### src/rtl/cordic_twiddle_rotator_if.sv
// Request/response bundle for the CORDIC twiddle rotator.
// The master issues a code and sample; the slave returns the rotated sample and error flag.
interface cordic_twiddle_rotator_if #(
    parameter int N_ITER = 11,
    parameter int IN_W   = 16
);
    logic                     in_valid;
    logic                     in_ready;
    logic [2*N_ITER+1:0]      in_code;
    logic signed [IN_W-1:0]   in_re;
    logic signed [IN_W-1:0]   in_im;
    logic                     out_valid;
    logic                     out_ready;
    logic signed [IN_W+1:0]   out_re;
    logic signed [IN_W+1:0]   out_im;
    logic                     code_err;

    modport master (
        output in_valid, in_code, in_re, in_im, out_ready,
        input  in_ready, out_valid, out_re, out_im, code_err
    );

    modport slave (
        input  in_valid, in_code, in_re, in_im, out_ready,
        output in_ready, out_valid, out_re, out_im, code_err
    );
endinterface

### src/rtl/cordic_twiddle_rotator.sv
// Iterative CORDIC rotator driven by a precomputed direction code (quadrant + N_ITER micro-rotations).
// Latency 11 cycles accept-to-valid; one sample in flight, in_ready low until the result is taken.
module cordic_twiddle_rotator #(
    parameter int N_ITER = 11,
    parameter int IN_W   = 16
) (
    input  logic                    clk,
    input  logic                    rst,
    cordic_twiddle_rotator_if.slave bus
);
    localparam int W   = IN_W + 2;
    localparam int ITW = $clog2(N_ITER + 1);
    localparam logic [ITW-1:0] LAST_ITER = ITW'(N_ITER - 1);

    typedef enum logic [1:0] {S_IDLE, S_ROT, S_DONE} state_t;

    state_t                 r_state;
    logic [ITW-1:0]         r_iter;
    logic signed [W-1:0]    r_x;
    logic signed [W-1:0]    r_y;
    logic [2*N_ITER-1:0]    r_dirs;
    logic                   r_out_valid;
    logic                   r_code_err;

    logic signed [W-1:0]    w_re_ext;
    logic signed [W-1:0]    w_im_ext;
    logic signed [W-1:0]    w_x0;
    logic signed [W-1:0]    w_y0;
    logic signed [W-1:0]    w_x_sh;
    logic signed [W-1:0]    w_y_sh;
    logic [1:0]             w_fld;

    assign w_re_ext = {{2{bus.in_re[IN_W-1]}}, bus.in_re};
    assign w_im_ext = {{2{bus.in_im[IN_W-1]}}, bus.in_im};
    assign w_x_sh   = r_x >>> r_iter;
    assign w_y_sh   = r_y >>> r_iter;
    // Direction fields are consumed LSB-first as the code shifts down each iteration.
    assign w_fld    = r_dirs[1:0];

    always_comb begin
        w_x0 = w_re_ext;
        w_y0 = w_im_ext;
        case (bus.in_code[1:0])
            2'b01: begin w_x0 = -w_im_ext; w_y0 =  w_re_ext; end
            2'b10: begin w_x0 = -w_re_ext; w_y0 = -w_im_ext; end
            2'b11: begin w_x0 =  w_im_ext; w_y0 = -w_re_ext; end
            default: ;
        endcase
    end

    always_ff @(posedge clk or posedge rst) begin
        if (rst) begin
            r_state     <= S_IDLE;
            r_iter      <= '0;
            r_x         <= '0;
            r_y         <= '0;
            r_dirs      <= '0;
            r_out_valid <= 1'b0;
            r_code_err  <= 1'b0;
        end else begin
            case (r_state)
                S_IDLE: begin
                    if (bus.in_valid) begin
                        r_x     <= w_x0;
                        r_y     <= w_y0;
                        r_dirs  <= bus.in_code[2*N_ITER+1:2];
                        r_iter  <= '0;
                        r_state <= S_ROT;
                    end
                end
                S_ROT: begin
                    case (w_fld)
                        2'b01: begin r_x <= r_x - w_y_sh; r_y <= r_y + w_x_sh; end
                        2'b10: begin r_x <= r_x + w_y_sh; r_y <= r_y - w_x_sh; end
                        2'b11: r_code_err <= 1'b1;
                        default: ;
                    endcase
                    r_dirs <= r_dirs >> 2;
                    r_iter <= r_iter + ITW'(1);
                    if (r_iter == LAST_ITER) begin
                        r_state     <= S_DONE;
                        r_out_valid <= 1'b1;
                    end
                end
                S_DONE: begin
                    if (bus.out_ready) begin
                        r_state     <= S_IDLE;
                        r_out_valid <= 1'b0;
                    end
                end
                default: r_state <= S_IDLE;
            endcase
        end
    end

    assign bus.in_ready  = (r_state == S_IDLE) && !rst;
    assign bus.out_valid = r_out_valid;
    assign bus.out_re    = r_out_valid ? r_x : '0;
    assign bus.out_im    = r_out_valid ? r_y : '0;
    assign bus.code_err  = r_code_err;
endmodule

### src/flat_wrapper.sv
// flat-port wrapper written by rule: the top's interface ports become plain ports
module cordic_twiddle_rotator_flat 
#(
    parameter int N_ITER = 11,
    parameter int IN_W   = 16
)
  (clk, rst, bus_in_valid, bus_in_code, bus_in_re, bus_in_im, bus_out_ready, bus_in_ready, bus_out_valid, bus_out_re, bus_out_im, bus_code_err);
  cordic_twiddle_rotator_if #(.N_ITER(N_ITER), .IN_W(IN_W)) bus_i ();
  input  logic clk;
  input  logic rst;
  input wire logic [$bits(bus_i.in_valid)-1:0] bus_in_valid;
  input wire logic [$bits(bus_i.in_code)-1:0] bus_in_code;
  input wire logic [$bits(bus_i.in_re)-1:0] bus_in_re;
  input wire logic [$bits(bus_i.in_im)-1:0] bus_in_im;
  input wire logic [$bits(bus_i.out_ready)-1:0] bus_out_ready;
  output wire logic [$bits(bus_i.in_ready)-1:0] bus_in_ready;
  output wire logic [$bits(bus_i.out_valid)-1:0] bus_out_valid;
  output wire logic [$bits(bus_i.out_re)-1:0] bus_out_re;
  output wire logic [$bits(bus_i.out_im)-1:0] bus_out_im;
  output wire logic [$bits(bus_i.code_err)-1:0] bus_code_err;
  assign bus_i.in_valid = bus_in_valid;
  assign bus_i.in_code = bus_in_code;
  assign bus_i.in_re = bus_in_re;
  assign bus_i.in_im = bus_in_im;
  assign bus_i.out_ready = bus_out_ready;
  assign bus_in_ready = bus_i.in_ready;
  assign bus_out_valid = bus_i.out_valid;
  assign bus_out_re = bus_i.out_re;
  assign bus_out_im = bus_i.out_im;
  assign bus_code_err = bus_i.code_err;
  cordic_twiddle_rotator #(.N_ITER(N_ITER), .IN_W(IN_W)) u_core (.clk(clk), .rst(rst), .bus(bus_i));
endmodule
### config.mk
export PLATFORM = ihp-sg13g2
export DESIGN_NAME = cordic_twiddle_rotator_flat
export DESIGN_NICKNAME = d
export VERILOG_FILES = /design/src/rtl/cordic_twiddle_rotator_if.sv /design/src/rtl/cordic_twiddle_rotator.sv /design/src/flat_wrapper.sv
export SDC_FILE = /design/constraint.sdc
export NUM_CORES = 1
export LEC_CHECK = 0
export BUFFER_PORTS_ARGS = -buffer_cell sg13g2_buf_2
export CORE_MARGIN = 25
export CORE_UTILIZATION = 40
export DETAILED_ROUTE_END_ITERATION = 16
export PLACE_DENSITY = 0.55
export SYNTH_ARGS = -nofsm -noshare
export SYNTH_HDL_FRONTEND = slang
export SYNTH_SLANG_ARGS = --single-unit
### constraint.sdc
create_clock -name clk -period 3.5 [get_ports clk]
set_input_delay 0.175 -clock clk [delete_from_list [all_inputs] [get_ports clk]]
set_output_delay 0.175 -clock clk [all_outputs]
set_load 0.05 [all_outputs]
# After elaboration in Yosys (flattened, before gate mapping)
# Cells that the tools add are included.
[word_totals]
regBits = 66
input_bits = 60
output_inout_bits = 39
wordCells = 60
[classes]
add_sub_neg = 7
n_eq_ne = 13
shifts = 2
n_mux = 21
reduce_logical = 10
[ops]
columns = ["operator", "n"]
rows = [
  ["18-bit case mux with 2 select lines", 4],
  ["18-bit case mux with 3 select lines", 2],
  ["18-bit 2-to-1 mux", 4],
  ["22-bit case mux with 2 select lines", 1],
  ["18-bit adder", 2],
  ["16-bit negation with 18-bit output", 2],
  ["18-bit by 4-bit >>> shifter with 18-bit output", 2],
  ["18-bit subtractor", 2],
  ["22-bit 2-to-1 mux", 1],
  ["2-bit == test, second input constant", 5],
  ["3-bit AND reduction", 3],
  ["4-bit case mux with 2 select lines", 1],
  ["2-bit by 1-bit == test with 1-bit output, second input constant", 3],
  ["2-bit 2-to-1 mux", 3],
  ["2-bit case mux with 3 select lines", 1],
  ["4-bit by 1-bit adder with 4-bit output, second input constant", 1],
  ["4-bit == test, second input constant", 1],
  ["4-bit 2-to-1 mux", 1],
  ["2-bit inequality test, second input constant", 2],
  ["2-bit AND reduction", 2],
  ["2-bit nonzero test", 2],
  ["3-bit inequality test, second input constant", 1],
  ["2-bit logical NOT", 1],
  ["1-bit 2-to-1 mux", 2],
  ["4 further kinds", 4],
]

# Longest topological paths before layout
# Gate-level depths: netlist of run 1.
[logic_depth]
depth_word = 4
mapped_depth = 24
ltp_nobuf = 17

# Worst setup path before layout of run 1
# OpenSTA, ideal clock, no wires.
[synth_path]
path_type = "reg-to-reg"
start = "reg u_core.r_iter[2]"
end = "reg u_core.r_x[17]"
setup_ps = 117
arrival_ps = 3107
setup_slack_ps = 276
path_stages_with_launch = 21
path_buffers = 3
cell_sequence = "dfrbpq_1 buf_16 buf_4 mux2_2 a221oi_1 nand3_1 a221oi_1 nand4_1 o21ai_1 xor2_1 nand4_1 a22oi_1 nor3_2 a221oi_1 nand4_1 and3_2 a221oi_1 buf_2 o21ai_1 a221oi_1 a21o_1"
[synth_via]
elab_chain_len = 4
[synth_rtl]
columns = ["element", "line", "source"]
rows = [
  ["start, declared", "cordic_twiddle_rotator.sv:18", "logic [ITW-1:0] r_iter;"],
  ["start signal, assigned", "cordic_twiddle_rotator.sv:79", "r_iter <= r_iter + ITW'(1);"],
  ["18-bit by 4-bit >>> shifter with 18-bit output (*)", "cordic_twiddle_rotator.sv:36", "assign w_y_sh = r_y >>> r_iter;"],
  ["18-bit adder / 18-bit subtractor (equally long branches)", "cordic_twiddle_rotator.sv:74, cordic_twiddle_rotator.sv:73", ""],
  ["18-bit case mux with 2 select lines (*)", "cordic_twiddle_rotator.sv:72", "case (w_fld)"],
  ["18-bit case mux with 2 select lines (*)", "cordic_twiddle_rotator.sv:61", "case (r_state)"],
  ["end signal, assigned", "cordic_twiddle_rotator.sv:64", "r_x <= w_x0;"],
  ["end signal, assigned", "cordic_twiddle_rotator.sv:73", "2'b01: begin r_x <= r_x - w_y_sh; r_y <= r_y + w_x_sh; end"],
  ["end signal, assigned", "cordic_twiddle_rotator.sv:74", "2'b10: begin r_x <= r_x + w_y_sh; r_y <= r_y - w_x_sh; end"],
  ["end, declared", "cordic_twiddle_rotator.sv:19", "logic signed [W-1:0] r_x;"],
]
# Mark *: on every way between the ends. The rest lies on a longest branch, timed or not.
# A chain may end at the register's enable or synchronous reset.

# Worst setup path after layout of run 1
[layout_path]
start = "reg u_core.r_iter[1]"
end = "reg u_core.r_y[17]"
[layout_via]
elab_chain_len = 4
[layout_rtl]
columns = ["element", "line", "source"]
rows = [
  ["18-bit by 4-bit >>> shifter with 18-bit output (*)", "cordic_twiddle_rotator.sv:35", "assign w_x_sh = r_x >>> r_iter;"],
  ["18-bit subtractor / 18-bit adder (equally long branches)", "cordic_twiddle_rotator.sv:74, cordic_twiddle_rotator.sv:73", ""],
  ["18-bit case mux with 2 select lines (*)", "cordic_twiddle_rotator.sv:72", ""],
  ["18-bit case mux with 2 select lines (*)", "cordic_twiddle_rotator.sv:61", ""],
  ["end signal, assigned", "cordic_twiddle_rotator.sv:65", "r_y <= w_y0;"],
  ["end signal, assigned", "cordic_twiddle_rotator.sv:73", ""],
  ["end signal, assigned", "cordic_twiddle_rotator.sv:74", ""],
  ["end, declared", "cordic_twiddle_rotator.sv:20", "logic signed [W-1:0] r_y;"],
]
# Marked as above.

==> results of run 1 <==
## how the worst max path moves through the flow
stage                          start        endpoint  slack (ns)  depth (start not counted)
floorplan           u_core.r_iter[2]  u_core.r_x[17]        0.28                         20
global route        u_core.r_iter[1]  u_core.r_y[17]       -0.19                         25
global placement    u_core.r_iter[0]  u_core.r_x[17]       -0.02                         23
CTS                 u_core.r_iter[1]  u_core.r_x[17]       -0.01                         27
finish              u_core.r_iter[1]  u_core.r_y[17]       -0.03                         26
detailed placement  u_core.r_iter[1]  u_core.r_y[17]       -0.24                         23
## critical path, cell delays in order, from the launching register on
cell and delay, ns:
dfrbpq_2 0.19, buf_8 0.09, buf_16 0.07, buf_16 0.06, buf_16 0.07, mux4_1 0.28
a221oi_1 0.16, and2_1 0.16, a22oi_1 0.11, buf_2 0.12, buf_1 0.08, o21ai_1 0.10
a21oi_1 0.09, o21ai_1 0.20, nor3_2 0.09, nor4_2 0.20, a221oi_1 0.12, buf_2 0.12
buf_2 0.08, nor4_2 0.19, nor4_2 0.10, o21ai_1 0.18, buf_2 0.14, a21o_1 0.10
a22oi_1 0.06, mux2_1 0.16, nand3_1 0.07
## cells by family (layout without fill, tap and decap cells)
group           count (synthesis)  in the layout  synth area share, %
simple gates                  530            530                26.41
compound gates                388            388                21.85
buf+inv                       219            549                11.95
mux                           101            101                14.89
xor+xnor                       81             81                6.639
flops                          66             66                18.26
## layout make-up
class                      instances  area, um^2  area share (%)
multi-input combinational       1100       12540           59.95
inverter                          66       370.1           1.769
sequential                        66        3239           15.48
clock buffer                      17       749.3           3.582
clock inverter                    14       76.20          0.3643
timing repair buffer             452        3943           18.85
## sequential cells by signal, summed over array words and instances, names as in the netlist
register,cells
u_core.bus.code_err,1
u_core.bus.out_valid,1
u_core.r_dirs,22
u_core.r_iter,4
u_core.r_state,2
u_core.r_x,18
u_core.r_y,18
## synth_stat cells (all sizes together) (11+ instances only)
cell / count / area, um^2
nor2b: 12 / 112.5
a21oi: 113 / 1025
dfrbpq: 66 / 3233
nor4: 16 / 185.1
nand4: 17 / 185.1
mux4: 39 / 1486
nor2: 103 / 751.2
a21o: 19 / 241.3
a221oi: 36 / 522.5
xnor2: 47 / 682.2
and3: 11 / 139.7
inv: 66 / 370.1
nor3: 35 / 332.0
or2: 20 / 185.1
o21ai: 172 / 1560
buf: 153 / 1745
nand2: 117 / 849.1
mux2: 62 / 1150
nand3: 67 / 607.8
or3: 13 / 168.7
a22oi: 48 / 520.7
nand2b: 20 / 181.4
and2: 83 / 753.0
xor2: 34 / 493.5
## stage by stage
step	utilization, %	instances	worst slack [ns]	setup TNS, ns
final	47.97	1715	-0.03126	-0.05558
after global routing	47.97	1715	-0.1946	-0.9070
after CTS	46.58	1673	-0.009522	-0.01283
after detailed placement	44.07	1623	-0.2419	-1.099
after global placement	44.06	1622	-0.01521	-0.02171
after floorplan	-	1385	0.2763	0
## what timing repair did
action	4_1_cts	5_1_grt
pin swaps	27	60
hold endpoints to repair	0	0
setup buffers	19	46
gates resized for setup	22	53
setup endpoints to repair	7	12
## layer usage
metal	GRT usage, %	vias up
Metal5	0	-
Metal1	-	5634
Metal2	21.33	5152
Metal3	15.88	276
Metal4	0.05035	4
==> results.yml, run 1 <==
die:
  die_x_um: 260.4
  initial_core_util_pct: 40.61
  design.core.area_um2: 43610
  die_area_um2: 67820
  ios: 99
  taps: 0
  row_count: 55
  die_h_um: 260.4
critical_path:
  reg2reg_slack_ns: -0.03
  rr_endpoint: "u_core.r_y[17]"
  crit_required_ns: 3.68
  r2r_cells: 26
  crit_path_end_kind: "flop"
  reg2reg_from: "u_core.r_iter[1]"
  cp.arrival_ns: 3.71
  critPathLaunchType: "flop"
  criticalPathCategory: "reg -> reg"
  path_max_fanout: 8
flow_run:
  maxCapViolations: 0
yosys:
  syn_inst: 1385
  avgSynthCellArea_um2: 12.79
  syn_area_um2: 17710
  synth_fp_nets: 1445
  synthFlopType: "dfrbpq_1"
  yosys_warnings: 1
  synth_seq_area_share_pct: 18.26
  synth_seq_cells: 66
  synth.distinct_cells: 40
cts:
  cts_root_buf: "buf_8"
  cts_sinks: 66
  cts_tree: "built"
  clk_latency_ns: 0.30
  cts_made_buffers: 17
  cts_buffer_depth: 2
  htreeDepth: 4
  path_clk_slew_ns: 0.03
  cts_hold_buf: 0
run_status:
  violations: "max-fanout violations, negative setup slack"
  outcome: "finished, violations left"
routing:
  drc_errors: 0
  dr.pass1.iters: 5
  drt_iter0_drc: 711
  totalWireLength_um: 49290
  metal4_length_um: 1607
  wl_metal3_um: 23590
  metal2_length_um: 24080
  highest_layer: "Metal5"
  num_vias: 11066
  drtAntennaViolNets: 0
  wl_per_cell_um: 28.74
  via_per_inst: 6.452
hold_path:
  hold_start: "bus_in_code[23]"
  whs_endpoint: "u_core.r_dirs[21]"
  hold_class: "in -> reg"
  hold_path_depth: 3
timing:
  layout_setup_ws_ns: -0.03126
  holdWs_ns: 0.05137
  hold_violations: 0
  clock.fmax_mhz: 283.2
  finalCriticalPeriod_ns: 3.531
  drv_fanout: 1
  rsz0062_at_grt: "true"
  post-route-period-util_pct: 100.9
  finalMaxSlewViolations: 0
  setup_violations: 2
  worst_pin_slew_ns: 0.5279
  slew_headroom_pct: 78.95
  skew_ns: 0.01291
layout:
  nets: 1763
  syn2layout_area_growth_pct: 18.11
  drive_gt1_share_pct: 14.11
  mostFrequentLayoutCells: "buf_1 (286), o21ai_1 (172), buf_2 (140)"
  antenna_cells: 0
  final.fill_count: 2776
  layout.cells.most_common: "buf_1"
  stdcell_area_um2: 20920
placed_design:
  hpwl_um: 40150
  dpl_cell_area_um2: 19220
  place_congestion: 0.5045
  io_buffers: 98
global_routing:
  antenna_found_initial: 0
  grt_pass1_vias: 10838
  grt_max_degree: 17
  grt_first_pass_wirelength_um: 73760
  grt-ovfl-total: 0
  grtUsageTotal_pct: 9.191
Power of run 1 is left out: the tool's default activity adds up to more than one toggle a clock period on the data nets, which glitch-free logic cannot reach.
==> inputs of run 2 (changes only) <==
SETUP_SLACK_MARGIN = 0.1   (was default)
==> results.yml, run 2 (synthesized netlist as in run 1, its figures left out) <==
run_status:
  outcome: "finished, violations left"
  violations: "max-fanout violations, negative setup slack"
flow_run:
  maxCapViolations: 0
critical_path:
  reg2reg_slack_ns: -0.02
  path_max_fanout: 8
  cp-startpoint: "u_core.r_iter[1]"
  reg2reg_from: "u_core.r_iter[1]"
  crit_path_end_kind: "flop"
  cp-endpoint: "u_core.r_y[17]"
  criticalPathCategory: "reg -> reg"
  crit_required_ns: 3.68
  critPathLaunchType: "flop"
  cp.arrival_ns: 3.70
  rr_endpoint: "u_core.r_y[17]"
  r2r_cells: 24
routing:
  drt_iter0_drc: 670
  totalWireLength_um: 49000
  via_per_inst: 6.433
  dr.pass1.iters: 5
  wl_per_cell_um: 28.64
  drtAntennaViolNets: 0
  num_vias: 11007
  drc_errors: 0
timing:
  hold_violations: 0
  worst_pin_slew_ns: 0.5219
  clock.fmax_mhz: 283.8
  slew_headroom_pct: 79.19
  drv_fanout: 1
  finalMaxSlewViolations: 0
  post-route-period-util_pct: 100.7
  skew_ns: 0.01174
  setup_tns_ns: -0.02306
  setup_violations: 1
  layout_setup_ws_ns: -0.02306
  finalCriticalPeriod_ns: 3.523
  rsz0062_at_grt: "true"
cts:
  htreeDepth: 4
  cts_hold_buf: 0
  cts_root_buf: "buf_8"
  cts_made_buffers: 17
  path_clk_slew_ns: 0.03
  cts_sinks: 66
  cts_tree: "built"
  cts_buffer_depth: 2
  clk_latency_ns: 0.30
die:
  die_area_um2: 67820
  die_x_um: 260.4
  row_count: 55
  die_h_um: 260.4
  design.core.area_um2: 43610
  taps: 0
  initial_core_util_pct: 40.61
  ios: 99
layout:
  drive_gt1_share_pct: 13.68
  reg_top3: "u_core.r_dirs: 22 flops, u_core.r_x: 18 flops, u_core.r_y: 18 flops"
  nets: 1759
  layout.cells.most_common: "buf_1"
  regArea_um2: 3241
  largest_register: "u_core.r_dirs"
  final.fill_count: 2778
  multi_input_area_um2: 12550
  antenna_cells: 0
  mostFrequentLayoutCells: "buf_1 (290), o21ai_1 (172), buf_2 (135)"
  stdcell_area_um2: 20850
  largest_register_ffs: 22
  syn2layout_area_growth_pct: 17.71
global_routing:
  grt_max_degree: 17
  grt_pass1_vias: 10870
  grt_first_pass_wirelength_um: 73900
  grtUsageTotal_pct: 9.202
  grt-ovfl-total: 0
  antenna_found_initial: 0
placed_design:
  io_buffers: 98
  hpwl_um: 40150
  place_congestion: 0.5045
  dpl_cell_area_um2: 19220
hold_path:
  hold_class: "in -> reg"
  hold_start: "bus_in_code[23]"
==> run 2: cell types whose count changed in the layout (fill, tap and decap cells not counted), sizes merged <==
cell / change
buf: -4
==> run 2: cell type report <==
class,instances,area share (%)
Multi-Input combinational cell,1100,60.18
Timing Repair Buffer,448,18.54
Sequential cell,66,15.54
Clock buffer,17,3.594
Inverter,66,1.775
Clock inverter,14,0.3655
==> run 2: how the worst min path moves through the flow <==
stage | to | slack (ns) | cells after the start
floorplan | u_core.r_dirs[10] | 0.26 | 2
global placement | u_core.r_dirs[7] | 0.27 | 2
detailed placement | u_core.r_dirs[6] | 0.28 | 2
CTS | u_core.r_dirs[21] | 0.03 | 3
global route | u_core.r_dirs[21] | 0.03 | 3
finish | u_core.r_dirs[21] | 0.05 | 3
==> run 2: through the flow <==
stage	instances	setup slack [ns]	util, %	hold slack, ns
finish	1711	-0.02306	47.81	0.05191
global route	1711	-0.2105	47.81	0.03309
CTS	1685	0.08777	46.97	0.02626
detailed placement	1623	-0.2419	44.07	0.2752
global placement	1622	-0.01521	44.06	0.2702
floorplan	1385	0.2763	-	0.2616
==> run 2: per-layer routing <==
metal / up-vias / wire length, um / global-route usage, %
Metal4: 2 / 1783 / 0.05035
Metal3: 302 / 23450 / 15.90
Metal2: 5080 / 23750 / 21.35
Metal1: 5623 / - / -
Metal5: - / 11 / 0
==> run 2: repair_timing <==
action	in CTS	in global routing
hold endpoints to repair	0	0
resized for setup	37	25
setup buffers	31	26
pin swaps	34	46
endpoints found under the setup margin	12	12
==> run 2: critical path, cell delays in order, from the launching register on <==
cell and delay, ns:
dfrbpq_2 0.19, buf_8 0.09, buf_16 0.08, buf_16 0.06
buf_16 0.07, mux4_1 0.27, a221oi_1 0.18, and2_1 0.17
a22oi_1 0.11, or3_1 0.23, a21o_1 0.14, a221oi_1 0.14
a22oi_1 0.14, nor4_2 0.21, a221oi_1 0.12, buf_2 0.12
nor4_2 0.18, nor4_2 0.09, buf_2 0.10, o21ai_1 0.17
buf_2 0.14, a21o_1 0.10, a22oi_1 0.06, mux2_1 0.16
nand3_1 0.06
Power of run 2 is left out for the same reason.
